--- src/rtl/iommu_rd_port_arb.sv ---
// IOMMU read-port arbiter: shares one AXI4 AR/R master among NumReq requesters, AXI ID = requester index.
// Define IOMMU_RD_ARB_FIXPRIO_EN for fixed-priority (lowest index wins) instead of round-robin.
package lint_wrapper;
  localparam int unsigned IdWidth   = 4;
  localparam int unsigned AddrWidth = 64;
  localparam int unsigned DataWidth = 64;

  typedef struct packed {
    logic [IdWidth-1:0]   id;
    logic [AddrWidth-1:0] addr;
    logic [7:0]           len;
    logic [2:0]           size;
    logic [1:0]           burst;
    logic                 lock;
    logic [3:0]           cache;
    logic [2:0]           prot;
    logic [3:0]           qos;
    logic [3:0]           region;
  } ax_chan_t;

  typedef struct packed {
    logic [DataWidth-1:0]   data;
    logic [DataWidth/8-1:0] strb;
    logic                   last;
  } w_chan_t;

  typedef struct packed {
    logic [IdWidth-1:0] id;
    logic [1:0]         resp;
  } b_chan_t;

  typedef struct packed {
    logic [IdWidth-1:0]   id;
    logic [DataWidth-1:0] data;
    logic [1:0]           resp;
    logic                 last;
  } r_chan_t;

  typedef struct packed {
    ax_chan_t aw;
    logic     aw_valid;
    w_chan_t  w;
    logic     w_valid;
    logic     b_ready;
    ax_chan_t ar;
    logic     ar_valid;
    logic     r_ready;
  } req_t;

  typedef struct packed {
    logic    aw_ready;
    logic    ar_ready;
    logic    w_ready;
    logic    b_valid;
    b_chan_t b;
    logic    r_valid;
    r_chan_t r;
  } resp_t;
endpackage

module iommu_rd_port_arb #(
  parameter int unsigned NumReq    = 4,
  parameter int unsigned MaxOutstd = 4
) (
  input  logic                 clk_i,
  input  logic                 rst_i,
  input  logic [NumReq-1:0]    rq_ar_valid_i,
  output logic [NumReq-1:0]    rq_ar_ready_o,
  input  logic [NumReq*64-1:0] rq_ar_addr_i,
  input  logic [NumReq*8-1:0]  rq_ar_len_i,
  input  logic [NumReq*3-1:0]  rq_ar_size_i,
  output logic [NumReq-1:0]    rq_r_valid_o,
  input  logic [NumReq-1:0]    rq_r_ready_i,
  output logic [63:0]          rq_r_data_o,
  output logic [1:0]           rq_r_resp_o,
  output logic                 rq_r_last_o,
  output lint_wrapper::req_t   mem_req_o,
  input  lint_wrapper::resp_t  mem_resp_i,
  output logic                 busy_o,
  output logic                 err_id_o
);
  localparam int unsigned IdxW = (NumReq > 1) ? $clog2(NumReq) : 1;
  localparam int unsigned IdW  = lint_wrapper::IdWidth;

  localparam logic [0:0] IDLE = 1'b0;
  localparam logic [0:0] HOLD = 1'b1;

  logic [0:0]      r_state;
  logic [IdxW-1:0] r_win;
  logic [63:0]     r_addr;
  logic [7:0]      r_len;
  logic [2:0]      r_size;
  logic [3:0]      r_cnt [NumReq];
`ifndef IOMMU_RD_ARB_FIXPRIO_EN
  logic [IdxW-1:0] r_ptr;
`endif

  logic [NumReq-1:0] w_elig;
  logic [NumReq-1:0] w_inc;
  logic [NumReq-1:0] w_dec;
  logic              w_any;
  logic [IdxW-1:0]   w_sel;
  logic              w_map;
  logic              w_r_ready;
  logic              w_r_last_hs;
  logic              w_ar_hs;
  logic              w_dec_err;
  logic              w_cnt_nz;
  logic              w_unused;

  always_comb begin
    for (int unsigned i = 0; i < NumReq; i++) begin
      w_elig[i] = rq_ar_valid_i[i] && (32'(r_cnt[i]) != MaxOutstd);
    end
  end

  // First eligible index scanning upward from the start point, wrapping.
  always_comb begin
    int unsigned idx;
    w_any = 1'b0;
    w_sel = '0;
    idx   = 0;
    for (int unsigned k = 0; k < NumReq; k++) begin
`ifdef IOMMU_RD_ARB_FIXPRIO_EN
      idx = k;
`else
      idx = (32'(r_ptr) + k) % NumReq;
`endif
      if (!w_any && w_elig[IdxW'(idx)]) begin
        w_any = 1'b1;
        w_sel = IdxW'(idx);
      end
    end
  end

  always_comb begin
    rq_ar_ready_o = '0;
    if (r_state == IDLE && w_any) begin
      rq_ar_ready_o[w_sel] = 1'b1;
    end
  end

  // Unmapped IDs are sunk unconditionally so a stray beat cannot stall the port.
  assign w_map = 32'(mem_resp_i.r.id) < NumReq;

  always_comb begin
    rq_r_valid_o = '0;
    w_r_ready    = !w_map;
    for (int unsigned i = 0; i < NumReq; i++) begin
      if (w_map && 32'(mem_resp_i.r.id) == i) begin
        rq_r_valid_o[i] = mem_resp_i.r_valid;
        w_r_ready       = rq_r_ready_i[i];
      end
    end
  end

  assign rq_r_data_o = mem_resp_i.r.data;
  assign rq_r_resp_o = mem_resp_i.r.resp;
  assign rq_r_last_o = mem_resp_i.r.last;

  assign w_ar_hs     = (r_state == HOLD) && mem_resp_i.ar_ready;
  assign w_r_last_hs = mem_resp_i.r_valid && w_r_ready && mem_resp_i.r.last && w_map;

  always_comb begin
    w_dec_err = 1'b0;
    w_cnt_nz  = 1'b0;
    for (int unsigned i = 0; i < NumReq; i++) begin
      w_inc[i] = w_ar_hs && (32'(r_win) == i);
      w_dec[i] = w_r_last_hs && (32'(mem_resp_i.r.id) == i);
      if (w_dec[i] && !w_inc[i] && r_cnt[i] == '0) begin
        w_dec_err = 1'b1;
      end
      if (r_cnt[i] != '0) begin
        w_cnt_nz = 1'b1;
      end
    end
  end

  assign err_id_o = (mem_resp_i.r_valid && !w_map) || w_dec_err;
  assign busy_o   = (r_state == HOLD) || w_cnt_nz;

  always_comb begin
    mem_req_o         = '0;
    mem_req_o.b_ready = 1'b1;
    mem_req_o.r_ready = w_r_ready;
    if (r_state == HOLD) begin
      mem_req_o.ar_valid  = 1'b1;
      mem_req_o.ar.id     = IdW'(r_win);
      mem_req_o.ar.addr   = r_addr;
      mem_req_o.ar.len    = r_len;
      mem_req_o.ar.size   = r_size;
      mem_req_o.ar.burst  = 2'b01;
      mem_req_o.ar.cache  = 4'b0010;
    end
  end

  assign w_unused = ^{mem_resp_i.aw_ready, mem_resp_i.w_ready, mem_resp_i.b_valid, mem_resp_i.b};

  always_ff @(posedge clk_i or posedge rst_i) begin
    if (rst_i) begin
      r_state <= IDLE;
      r_win   <= '0;
      r_addr  <= '0;
      r_len   <= '0;
      r_size  <= '0;
`ifndef IOMMU_RD_ARB_FIXPRIO_EN
      r_ptr   <= '0;
`endif
      for (int unsigned i = 0; i < NumReq; i++) begin
        r_cnt[i] <= '0;
      end
    end else begin
      if (r_state == IDLE) begin
        if (w_any) begin
          r_state <= HOLD;
          r_win   <= w_sel;
          r_addr  <= rq_ar_addr_i[64*w_sel +: 64];
          r_len   <= rq_ar_len_i[8*w_sel +: 8];
          r_size  <= rq_ar_size_i[3*w_sel +: 3];
        end
      end else if (mem_resp_i.ar_ready) begin
        r_state <= IDLE;
`ifndef IOMMU_RD_ARB_FIXPRIO_EN
        r_ptr   <= (32'(r_win) + 32'd1 == NumReq) ? '0 : r_win + IdxW'(1);
`endif
      end
      for (int unsigned i = 0; i < NumReq; i++) begin
        if (w_inc[i] && !w_dec[i]) begin
          r_cnt[i] <= r_cnt[i] + 4'd1;
        end else if (w_dec[i] && !w_inc[i] && r_cnt[i] != '0) begin
          r_cnt[i] <= r_cnt[i] - 4'd1;
        end
      end
    end
  end
endmodule

--- config.mk ---
export PLATFORM = asap7
export DESIGN_NAME = iommu_rd_port_arb
export DESIGN_NICKNAME = d
export VERILOG_FILES = /design/src/rtl/iommu_rd_port_arb.sv
export SDC_FILE = /design/constraint.sdc
export NUM_CORES = 1
export LEC_CHECK = 0
export BUFFER_PORTS_ARGS = -buffer_cell BUFx4_ASAP7_75t_R
export CORE_AREA = 1 1 24.1 24.3
export CORNER = TC
export DETAILED_ROUTE_END_ITERATION = 10
export DIE_AREA = 0 0 25.1 25.3
export SKIP_CTS_REPAIR_TIMING = 1
export SLEW_MARGIN = 15
export SYNTH_ARGS = -nofsm -noshare
export SYNTH_HDL_FRONTEND = slang
export SYNTH_SLANG_ARGS = --single-unit
export TNS_END_PERCENT = 100
--- constraint.sdc ---
# times in ps, capacitances in fF
create_clock -name clk_i -period 905 [get_ports clk_i]
set_clock_uncertainty 15 [all_clocks]
set_input_delay 45.25 -clock clk_i [delete_from_list [all_inputs] [get_ports clk_i]]
set_output_delay 45.25 -clock clk_i [all_outputs]
set_load 3 [all_outputs]
* Word-level counts from Yosys, hierarchy flattened *
Cells that the tools add are included.

word-level totals
  output and inout bits = 349
  register bits after elaboration = 96
  input port bits = 392
  word-level logic and storage cells = 168

cells by class
  equality and inequality tests = 11
  shifts and indexed selects = 3
  bitwise gates (word level) = 1
  multiplexer cells = 50
  reduce and logical (&&, ||, !) cells = 72
  $lt $le $gt $ge = 7
  multipliers = 1
  add/sub/neg operators = 13

operators with widths
  operator                                                    count
  indexed part select 256 x 9 -> 64 bit                       1
  2-to-1 mux 79 bit                                           1
  logical AND 1 bit                                           42
  2-to-1 mux 4 bit                                            9
  indexed part select 32 x 6 -> 8 bit                         1
  2-to-1 mux 1 bit                                            29
  zero test 4 bit                                             5
  adder 4 x 1 -> 4 bit, second input constant                 4
  inequality test 4 x 3 -> 1 bit, second input constant       4
  nonzero test 4 bit                                          4
  subtractor 4 x 1 -> 4 bit, second input constant            4
  less-than comparator 2 x 3 -> 1 bit, second input constant  5
  zero test 1 bit                                             12
  2-to-1 mux 2 bit                                            6
  indexed part select 12 x 5 -> 3 bit                         1
  binary-select mux 1 bit (select 2 bit)                      4
  equality test 4 x 2 -> 1 bit, second input constant         2
  nonzero test 2 bit                                          4
  adder 2 x 1 -> 2 bit, second input constant                 2
  adder 2 bit, second input constant                          2
  equality test 2 bit, second input constant                  2
  equality test 4 x 1 -> 1 bit, second input constant         1
  less-than comparator 4 x 3 -> 1 bit, second input constant  1
  multiplier 2 x 2 -> 4 bit, first input constant             1
  9 further kinds                                             11

* Depth between registers and ports, before layout *
Gate-level depths: netlist of the first run.

  depth in word-level cells = 19
  mapped depth = 11
  gate-level depth less buffers = 11

* Worst setup path after synthesis of the first run *
Ideal clock, no wire load.

  path kind = register -> output
  start point = reg r_cnt[9] (netlist name)
  end point = out rq_ar_ready_o[2]
  slack = 531.0 ps
  cell stages (with the launch flop) = 9
  buffers on the path = 1
  arrival = 313.8 ps
  required time = 844.8 ps
  cells stage by stage = DFFASRHQNx1 AND2x2 AND3x1 NOR2x1 OR4x1 NAND2x1 BUFx2 OR3x1 INVx1

on the way
  longest elaborated chain between the ends = 19
  elaborated cells on any way between the ends = 31
  those cells by class = 2 x order compare; 1 x eq/ne; 19 x mux; 9 x reduce/logical

RTL lines
  element                                                                                                    line  text
  from (decl)                                                                                                93    logic [3:0] r_cnt [NumReq];
  from (signal, indexed assignment)                                                                          229   r_cnt[i] <= r_cnt[i] + 4'd1;
  from (signal, indexed assignment)                                                                          231   r_cnt[i] <= r_cnt[i] - 4'd1;
  inequality test 4 x 3 -> 1 bit (*)                                                                         113   w_elig[i] = rq_ar_valid_i[i] && (32'(r_cnt[i]) != MaxOutstd);
  logical AND 1 bit (*)                                                                                      113
  binary-select mux 1 bit (select 2 bit)                                                                     129   if (!w_any && w_elig[IdxW'(idx)]) begin
  2-to-1 mux 1 bit (not written as such)                                                                     129
  2-to-1 mux 1 bit                                                                                           129
  zero test 1 bit                                                                                            129
  logical AND 1 bit                                                                                          129
  2-to-1 mux 1 bit                                                                                           129
  [... 3 more ...]                                                                                           n/a
  zero test 1 bit                                                                                            129
  logical AND 1 bit                                                                                          129
  2-to-1 mux 2 bit                                                                                           129
  less-than comparator 2 x 3 -> 1 bit (not written as such) or >= comparator 2 x 1 -> 1 bit (tied branches)  139   rq_ar_ready_o[w_sel] = 1'b1;
  logical AND 1 bit (not written as such)                                                                    139
  2-to-1 mux 1 bit (not written as such)                                                                     139
  demux 1 bit (select 2 bit)                                                                                 139
  2-to-1 mux 4 bit (*)                                                                                       138   if (r_state == IDLE && w_any) begin
  to (decl)                                                                                                  68    output logic [NumReq-1:0] rq_ar_ready_o,

Mark *: on every way between the ends. The rest lies on a longest branch, timed or not. The select of a mux whose other input is x is not followed.

* Worst setup path in the final report of the first run *
Ends and elaborated chain as after synthesis.

==> results of run 1 <==
## flip-flops by register name (all words and copies together), names as in the netlist
register	count
r_ptr	2
r_len	8
r_state	1
r_cnt	16
r_addr	64
r_size	3
r_win	2
## cells in the final DEF (no fill, tap or decap), types with 2 or more instances in the layout
master	synthesis	routed
TIELOx1	1	190
OR2x2	4	4
AOI21x1	5	5
XNOR2x2	8	8
NOR2x1	84	84
OA21x2	161	161
AND4x1	4	4
AND5x1	2	2
INVx5	0	2
AND2x2	160	160
FAx1	4	4
OR4x1	3	3
AO221x1	75	75
OAI21x1	6	6
AO32x1	2	2
AND3x1	24	24
BUFx6f	1	6
OA211x2	2	2
TIEHIx1	1	97
BUFx3	22	6
BUFx4	0	408
OAI22x1	2	2
INVx1	34	33
NAND2x1	92	92
AO21x1	7	7
DFFASRHQNx1	96	96
BUFx8	0	10
OR3x1	11	11
INVx3	0	3
XOR2x2	2	2
NAND3x1	3	3
## worst max-delay path, cell delays in order (launching register included)
cell and delay [ps]:
DFFASRHQNx1 76, AND2x2 35, AND3x1 33, NOR2x1 13, OR4x1 54, NAND2x1 29
BUFx6f 51, OR3x1 33, INVx1 8, BUFx4 27
## logic make-up after synthesis
group | after synthesis | synth area share [%]
AO/OA/AOI/OAI | 267 | 23.99
buffers and inverters | 364 | 19.84
other | 2 | 0.06693
AND/OR/NAND/NOR | 389 | 26.40
adder cells (fa/ha/maj) | 4 | 0.6247
XOR/XNOR | 10 | 1.227
flip-flops | 96 | 27.84
## path summary, 6_finish.rpt
check	start	end	slack [ps]
setup / recovery	r_cnt[9]	rq_ar_ready_o[2]	407
min in group asynchronous	rst_i	r_addr[6]	18
hold reg to reg	r_ptr[0]	r_ptr[0]	52
hold / removal	mem_resp_i[80]	r_ptr[0]	15
max in group asynchronous	rst_i	r_addr[55]	730
setup reg to reg	r_cnt[4]	r_addr[34]	407
## power by group through the flow
stage | Sequential [W] | Clock [W] | Combinational (W)
floorplan | 0.000263 | 0 | 0.000438
global placement | 0.000270 | 0 | 0.000546
detailed placement | 0.000271 | 0 | 0.000547
CTS | 0.000268 | 0.0000994 | 0.000548
global route | 0.000272 | 0.000103 | 0.000572
finish | 0.000267 | 0.0000953 | 0.000544
## per-stage QoR
stage	util [%]	worst slack (ps)	power [W]	hold slack (ps)
global placement	31.16	432.7	0.0008156	52.70
global route	31.70	387.6	0.0009465	10.85
detailed placement	31.16	425.0	0.0008185	52.75
floorplan	-	531.0	0.0007010	46.31
CTS	31.61	395.4	0.0009155	-0.4257
finish	31.70	406.7	0.0009063	15.42
## layout make-up
type	instances	area, um2	area share, %
tap	172	5.016	2.955
sequential	96	36.39	21.44
clock buffer	11	1.954	1.151
timing repair buffer	422	43.55	25.66
clock inverter	5	0.4666	0.2749
tie	287	12.55	7.396
multi-input combinational	670	68.29	40.23
inverter	34	1.516	0.8933
## layer usage
metal	vias to the layer above	wire, um	GRT usage, %
M1	4011	-	-
M2	5588	1422	15.57
M3	936	1779	13.78
M4	448	585	4.958
M5	44	384	4.357
M6	2	30	0.5756
M7	-	0	0
==> key figures, run 1 <==
Drt
  • Wire per inst: 2.477 um
  • Total number of vias: ~11,000
  • Detail Route Antenna Nets: 0
  • Initial DRC Count: roughly 140
  • Pre-Repair DR Iteration Count: 4
  • # DRC: 0
  • WL final: 4203 um
  • Via/cell ratio: 6.499

Die
  • Chip width: 25.10 um
  • Die Y: 25.30 um
  • Starting Density: 24.41%
  • Core area: around 540 um2
  • I/O pin total: 741
  • Die Area: 635.0 um2
  • FP Rows: 86

Critical path
  • CP Max Fanout: 60
  • Crit path kind: flip-flop to output port
  • Worst setup EP type: output port
  • WP data arrival: between 400 and 500 ps
  • FF-to-FF path depth: 8
  • Crit start category: flip-flop
  • Required time worst endpoint: 845 ps

STA
  • Min cycle time layout: 498.3 ps
  • Fin Setup TNS: 0 ps
  • Crit share post-route: 55.06%
  • Worst slew pin tran: just under 200 ps
  • Max Slew Vio Count: 0
  • RSZ-0062 raised after global routing: false
  • Endpoints failing hold: 0
  • Max Fclk: 2.007 GHz
  • Worst slew margin: 39.65%
  • Final setup fails: 0

Power
  • Combinational Power Share: 60.0%
  • Sw Ratio: 40.10%
  • Clock network fraction of total power: 10.5%
  • PwrDens: 5340 nW/um2
  • Part of the power in registers: between 20 and 30%
  • P_leak: 130.6 nW
  • P_sw: 0.0003634 W
  • Internal Pwr Total: 0.0005428 W
  • Peak VDD IR: between 1 and 1.5 mV

Yosys
  • Post-Syn Area: approximately 130 um2
  • Mean Syn Cell Area: 0.1155 um2
  • Most common cell in the netlist: BUFx2
  • Distinct cells, synth: 37
  • Ys async rst share: 100.0%
  • Synth warnings: 1
  • Yosys top cell area share: 27.84%
  • FF+latch count, synth: 96
  • Post-synthesis sequential area ratio: 27.84%
  • Synth area leaders: DFFASRHQNx1 28%, BUFx2 17%, OA21x2 13%
  • Leading area contributor after synthesis: DFFASRHQNx1
  • Post-synth top flop: DFFASRHQNx1
  • Most frequent cells after synthesis: 307 x BUFx2, 161 x OA21x2, 160 x AND2x2
  • Mapped Cells: 1,132

CTS
  • Clock Latency Late Sink: approximately 59 ps
  • H-tree levels: 3
  • Clock Path Buffers: 2
  • Clock Sinks: 96
  • TritonCTS buffer count: 9
  • Clock-pin slew on the worst setup and hold paths: 20 ps
  • CTS root buf: BUFx8
  • CTS tree: done

Layout
  • Diode count: 0
  • Design Area, Final: 169.7 um2
  • Cell Count, Final, Fillers Out: 1,697
  • Final nets: 1,916
  • # fillers: 2,537
  • Share of post-route cells with drive strength above 1: 51.21%
  • Synth-to-Final Area Change: 29.86%

Place
  • Cells after DPL: roughly 1,700
  • GPL Wtd Cong: 0.5655
  • Placed instance area: 166.8 um2
  • I/O Buffers: around 410
  • DP HPWL: about 3200 um

GRT
  • Global route total overflow: 0
  • First-pass GRT wire length: 6194 um
  • Vias in the first global route: between 10,000 and 15,000
  • Gr usage total: under 10%
  • Largest net degree at the start of global routing: 94

Min path
  • Hold Path Class: input pin to flip-flop
  • Hold path cells: 3

Job
  • Max Cap Viol: 0

Status
  • Status: complete, no violations
No activity file was read; power rests on OpenSTA's default activity.
==> run 2, diff against run 1 <==
- clock period: 905 -> 470 ps (I/O delays scaled with it)
==> run 2 against run 1 <==
  * Worst setup slack got worse by 390 ps
  * Sequential power rose by 92%
  * Routed wire length rose by 2.9%
  * Hold slack got worse by 12 ps
  * Critical path depth fell by 1
  * Total power rose by 96%
  * Non-clock buffer count rose by 104
  * Register-to-register slack got worse by 380 ps
  * Largest cell class unchanged
==> key figures, run 2 (synthesis results as in run 1) <==
Status
  • Status: complete, no violations

Die
  • Chip width: 25.10 um (unchanged)
  • Core area: 535.4 um2 (unchanged)
  • Starting Density: 24.41% (unchanged)
  • Die Y: 25.30 um (unchanged)
  • FP Rows: 86 (unchanged)
  • I/O pin total: 741 (unchanged)
  • Die Area: 635.0 um2 (unchanged)

Power
  • Internal Pwr Total: 0.001073 W (+98%)
  • Combinational Power Share: 61.1% (+1.1 points)
  • Clock network fraction of total power: 10.1% (-0.4 points)
  • Part of the power in registers: 28.9% (-0.6 points)
  • Peak VDD IR: 2.265 mV (+61%)
  • Sw Ratio: 39.58% (-0.52 points)
  • P_leak: 138.5 nW (+6.1%)
  • PwrDens: 10,020 nW/um2 (+88%)
  • P_sw: 0.0007029 W (+93%)

CTS
  • TritonCTS buffer count: 9 (unchanged)
  • CTS root buf: BUFx8
  • Clock Sinks: 96 (unchanged)
  • Clock-pin slew on the worst setup and hold paths: 19 ps (about the same)
  • Clock Path Buffers: 2 (unchanged)
  • H-tree levels: 3 (unchanged)
  • Clock Latency Late Sink: 58 ps (about the same)
  • CTS tree: done

Drt
  • Detail Route Antenna Nets: 0 (unchanged)
  • # DRC: 0 (unchanged)
  • WL final: 4324 um (+2.9%)
  • Total number of vias: 11,646 (+5.6%)
  • Initial DRC Count: 127 (-8.6%)
  • Via/cell ratio: 6.474 (-0.39%)
  • Wire per inst: 2.404 um (-3.0%)
  • Pre-Repair DR Iteration Count: 4 (unchanged)

STA
  • Final setup fails: 0 (unchanged)
  • Final worst slack: 17.42 ps (-389.3 ps)
  • Min cycle time layout: 452.6 ps
  • RSZ-0062 raised after global routing: false
  • Endpoints failing hold: 0 (unchanged)
  • Max Fclk: ~2.2 GHz
  • Worst slew margin: 39.57% (-0.080 points)
  • Fin Setup TNS: 0 ps (unchanged)
  • Max Slew Vio Count: 0 (unchanged)
  • Crit share post-route: 96.29%
  • Worst slew pin tran: 193.4 ps (+0.2554 ps)

Layout
  • Share of post-route cells with drive strength above 1: 54.27% (+3.1 points)
  • Diode count: 0 (unchanged)
  • Synth-to-Final Area Change: 35.65%
  • Final nets: 2,020 (+5.4%)
  • Most common cell after layout, fill and taps aside: BUFx4
  • Most frequent cells in the layout: 409 x BUFx4, 190 x TIELOx1, 161 x OA21x2, 160 x AND2x2, 97 x TIEHIx1
  • Biggest regs: r_addr: 64 flops, r_cnt: 16 flops, r_len: 8 flops
  • Top reg by flops: r_addr
  • Largest register FFs: 64 (unchanged)

Critical path
  • WP data arrival: 414 ps (-24 ps)
  • Worst setup EP type: output port
  • R2R setup slack: 31 ps (-376 ps)
  • Crit path kind: flip-flop to output port
  • Crit start category: flip-flop
  • CP Max Fanout: 45 (-25%)
  • Required time worst endpoint: 432 ps (-413 ps)

Job
  • Max Cap Viol: 0 (unchanged)

Place
  • GPL Wtd Cong: 0.5803 (+2.6%)
  • I/O Buffers: 408 (unchanged)
  • DP HPWL: 3365 um (+3.6%)
  • Pre-CTS setup slack: 51.48 ps (-373.5 ps)

GRT
  • Vias in the first global route: 11,103 (+1.8%)
  • First-pass GRT wire length: 6237 um (+0.69%)
  • Gr usage total: 7.951% (+0.11 points)
  • Largest net degree at the start of global routing: 59 (-37%)
  • Global route total overflow: 0 (unchanged)

Min path
  • Hold Path Class: input pin to flip-flop
==> run 2: cell count changes in the layout (fill, tap and decap cells not counted), sizes merged <==
cell | previous run | this run
BUF | 433 | 538
INV | 39 | 36
==> run 2: worst paths after layout <==
check,from,to,cells past startpoint
worst min register to register,r_ptr[0],r_ptr[0],1
min in group asynchronous,rst_i,r_addr[6],4
max in group asynchronous,rst_i,r_addr[46],5
worst max register to register,r_cnt[4],r_size[2],9
worst max-delay path,r_cnt[4],rq_ar_ready_o[3],8
worst min-delay path,rq_ar_addr_i[150],r_addr[22],3
==> run 2: critical path, cell delays in order, from the launching register on <==
cell,delay [ps]
DFFASRHQNx1,83
NAND2x1,31
OA31x2,36
AO32x1,33
OR3x1,28
NOR2x1,18
BUFx4,52
AND2x2,39
BUFx4,28
==> run 2: metal layers <==
metal	vias to the layer above	global-route usage [%]	wire [um]
M3	1014	13.58	1814
M4	464	4.718	584
M5	48	5.033	412
M2	5901	15.99	1480
M6	2	0.5756	32
M7	-	0	0
M1	4217	-	-
==> run 2: power by group through the flow <==
stage	logic, W	clock network (W)	registers (W)
finish	0.00108	0.000179	0.000513
global route	0.00114	0.000193	0.000521
CTS	0.00106	0.000185	0.000516
detailed placement	0.00106	0	0.000523
global placement	0.00106	0	0.000519
floorplan	0.000843	0	0.000507
==> run 2: layout make-up <==
| class | instances | area [um2] |
|---|---|---|
| inverters | 34 | 1.516 |
| tie cells | 287 | 12.55 |
| multi-input cells | 670 | 68.29 |
| flip-flops and latches | 96 | 36.39 |
| clock inverters | 2 | 0.1458 |
| repair buffers | 526 | 51.23 |
| clock buffers | 12 | 2.158 |
| fillers | 2613 | 358.1 |
| well taps | 172 | 5.016 |
==> run 2: stage by stage <==
step	instance area (um2)	utilization (%)	hold slack [ps]	total power, W	instances
after CTS	170.5	31.84	-25.22	0.001766	1706
after global routing	177.3	33.12	0.01584	0.001855	1799
after floorplan	143.2	-	24.56	0.001350	1417
final	177.3	33.12	3.877	0.001776	1799
after detailed placement	168.2	31.41	32.06	0.001584	1692
after global placement	168.2	31.41	32.06	0.001580	1692
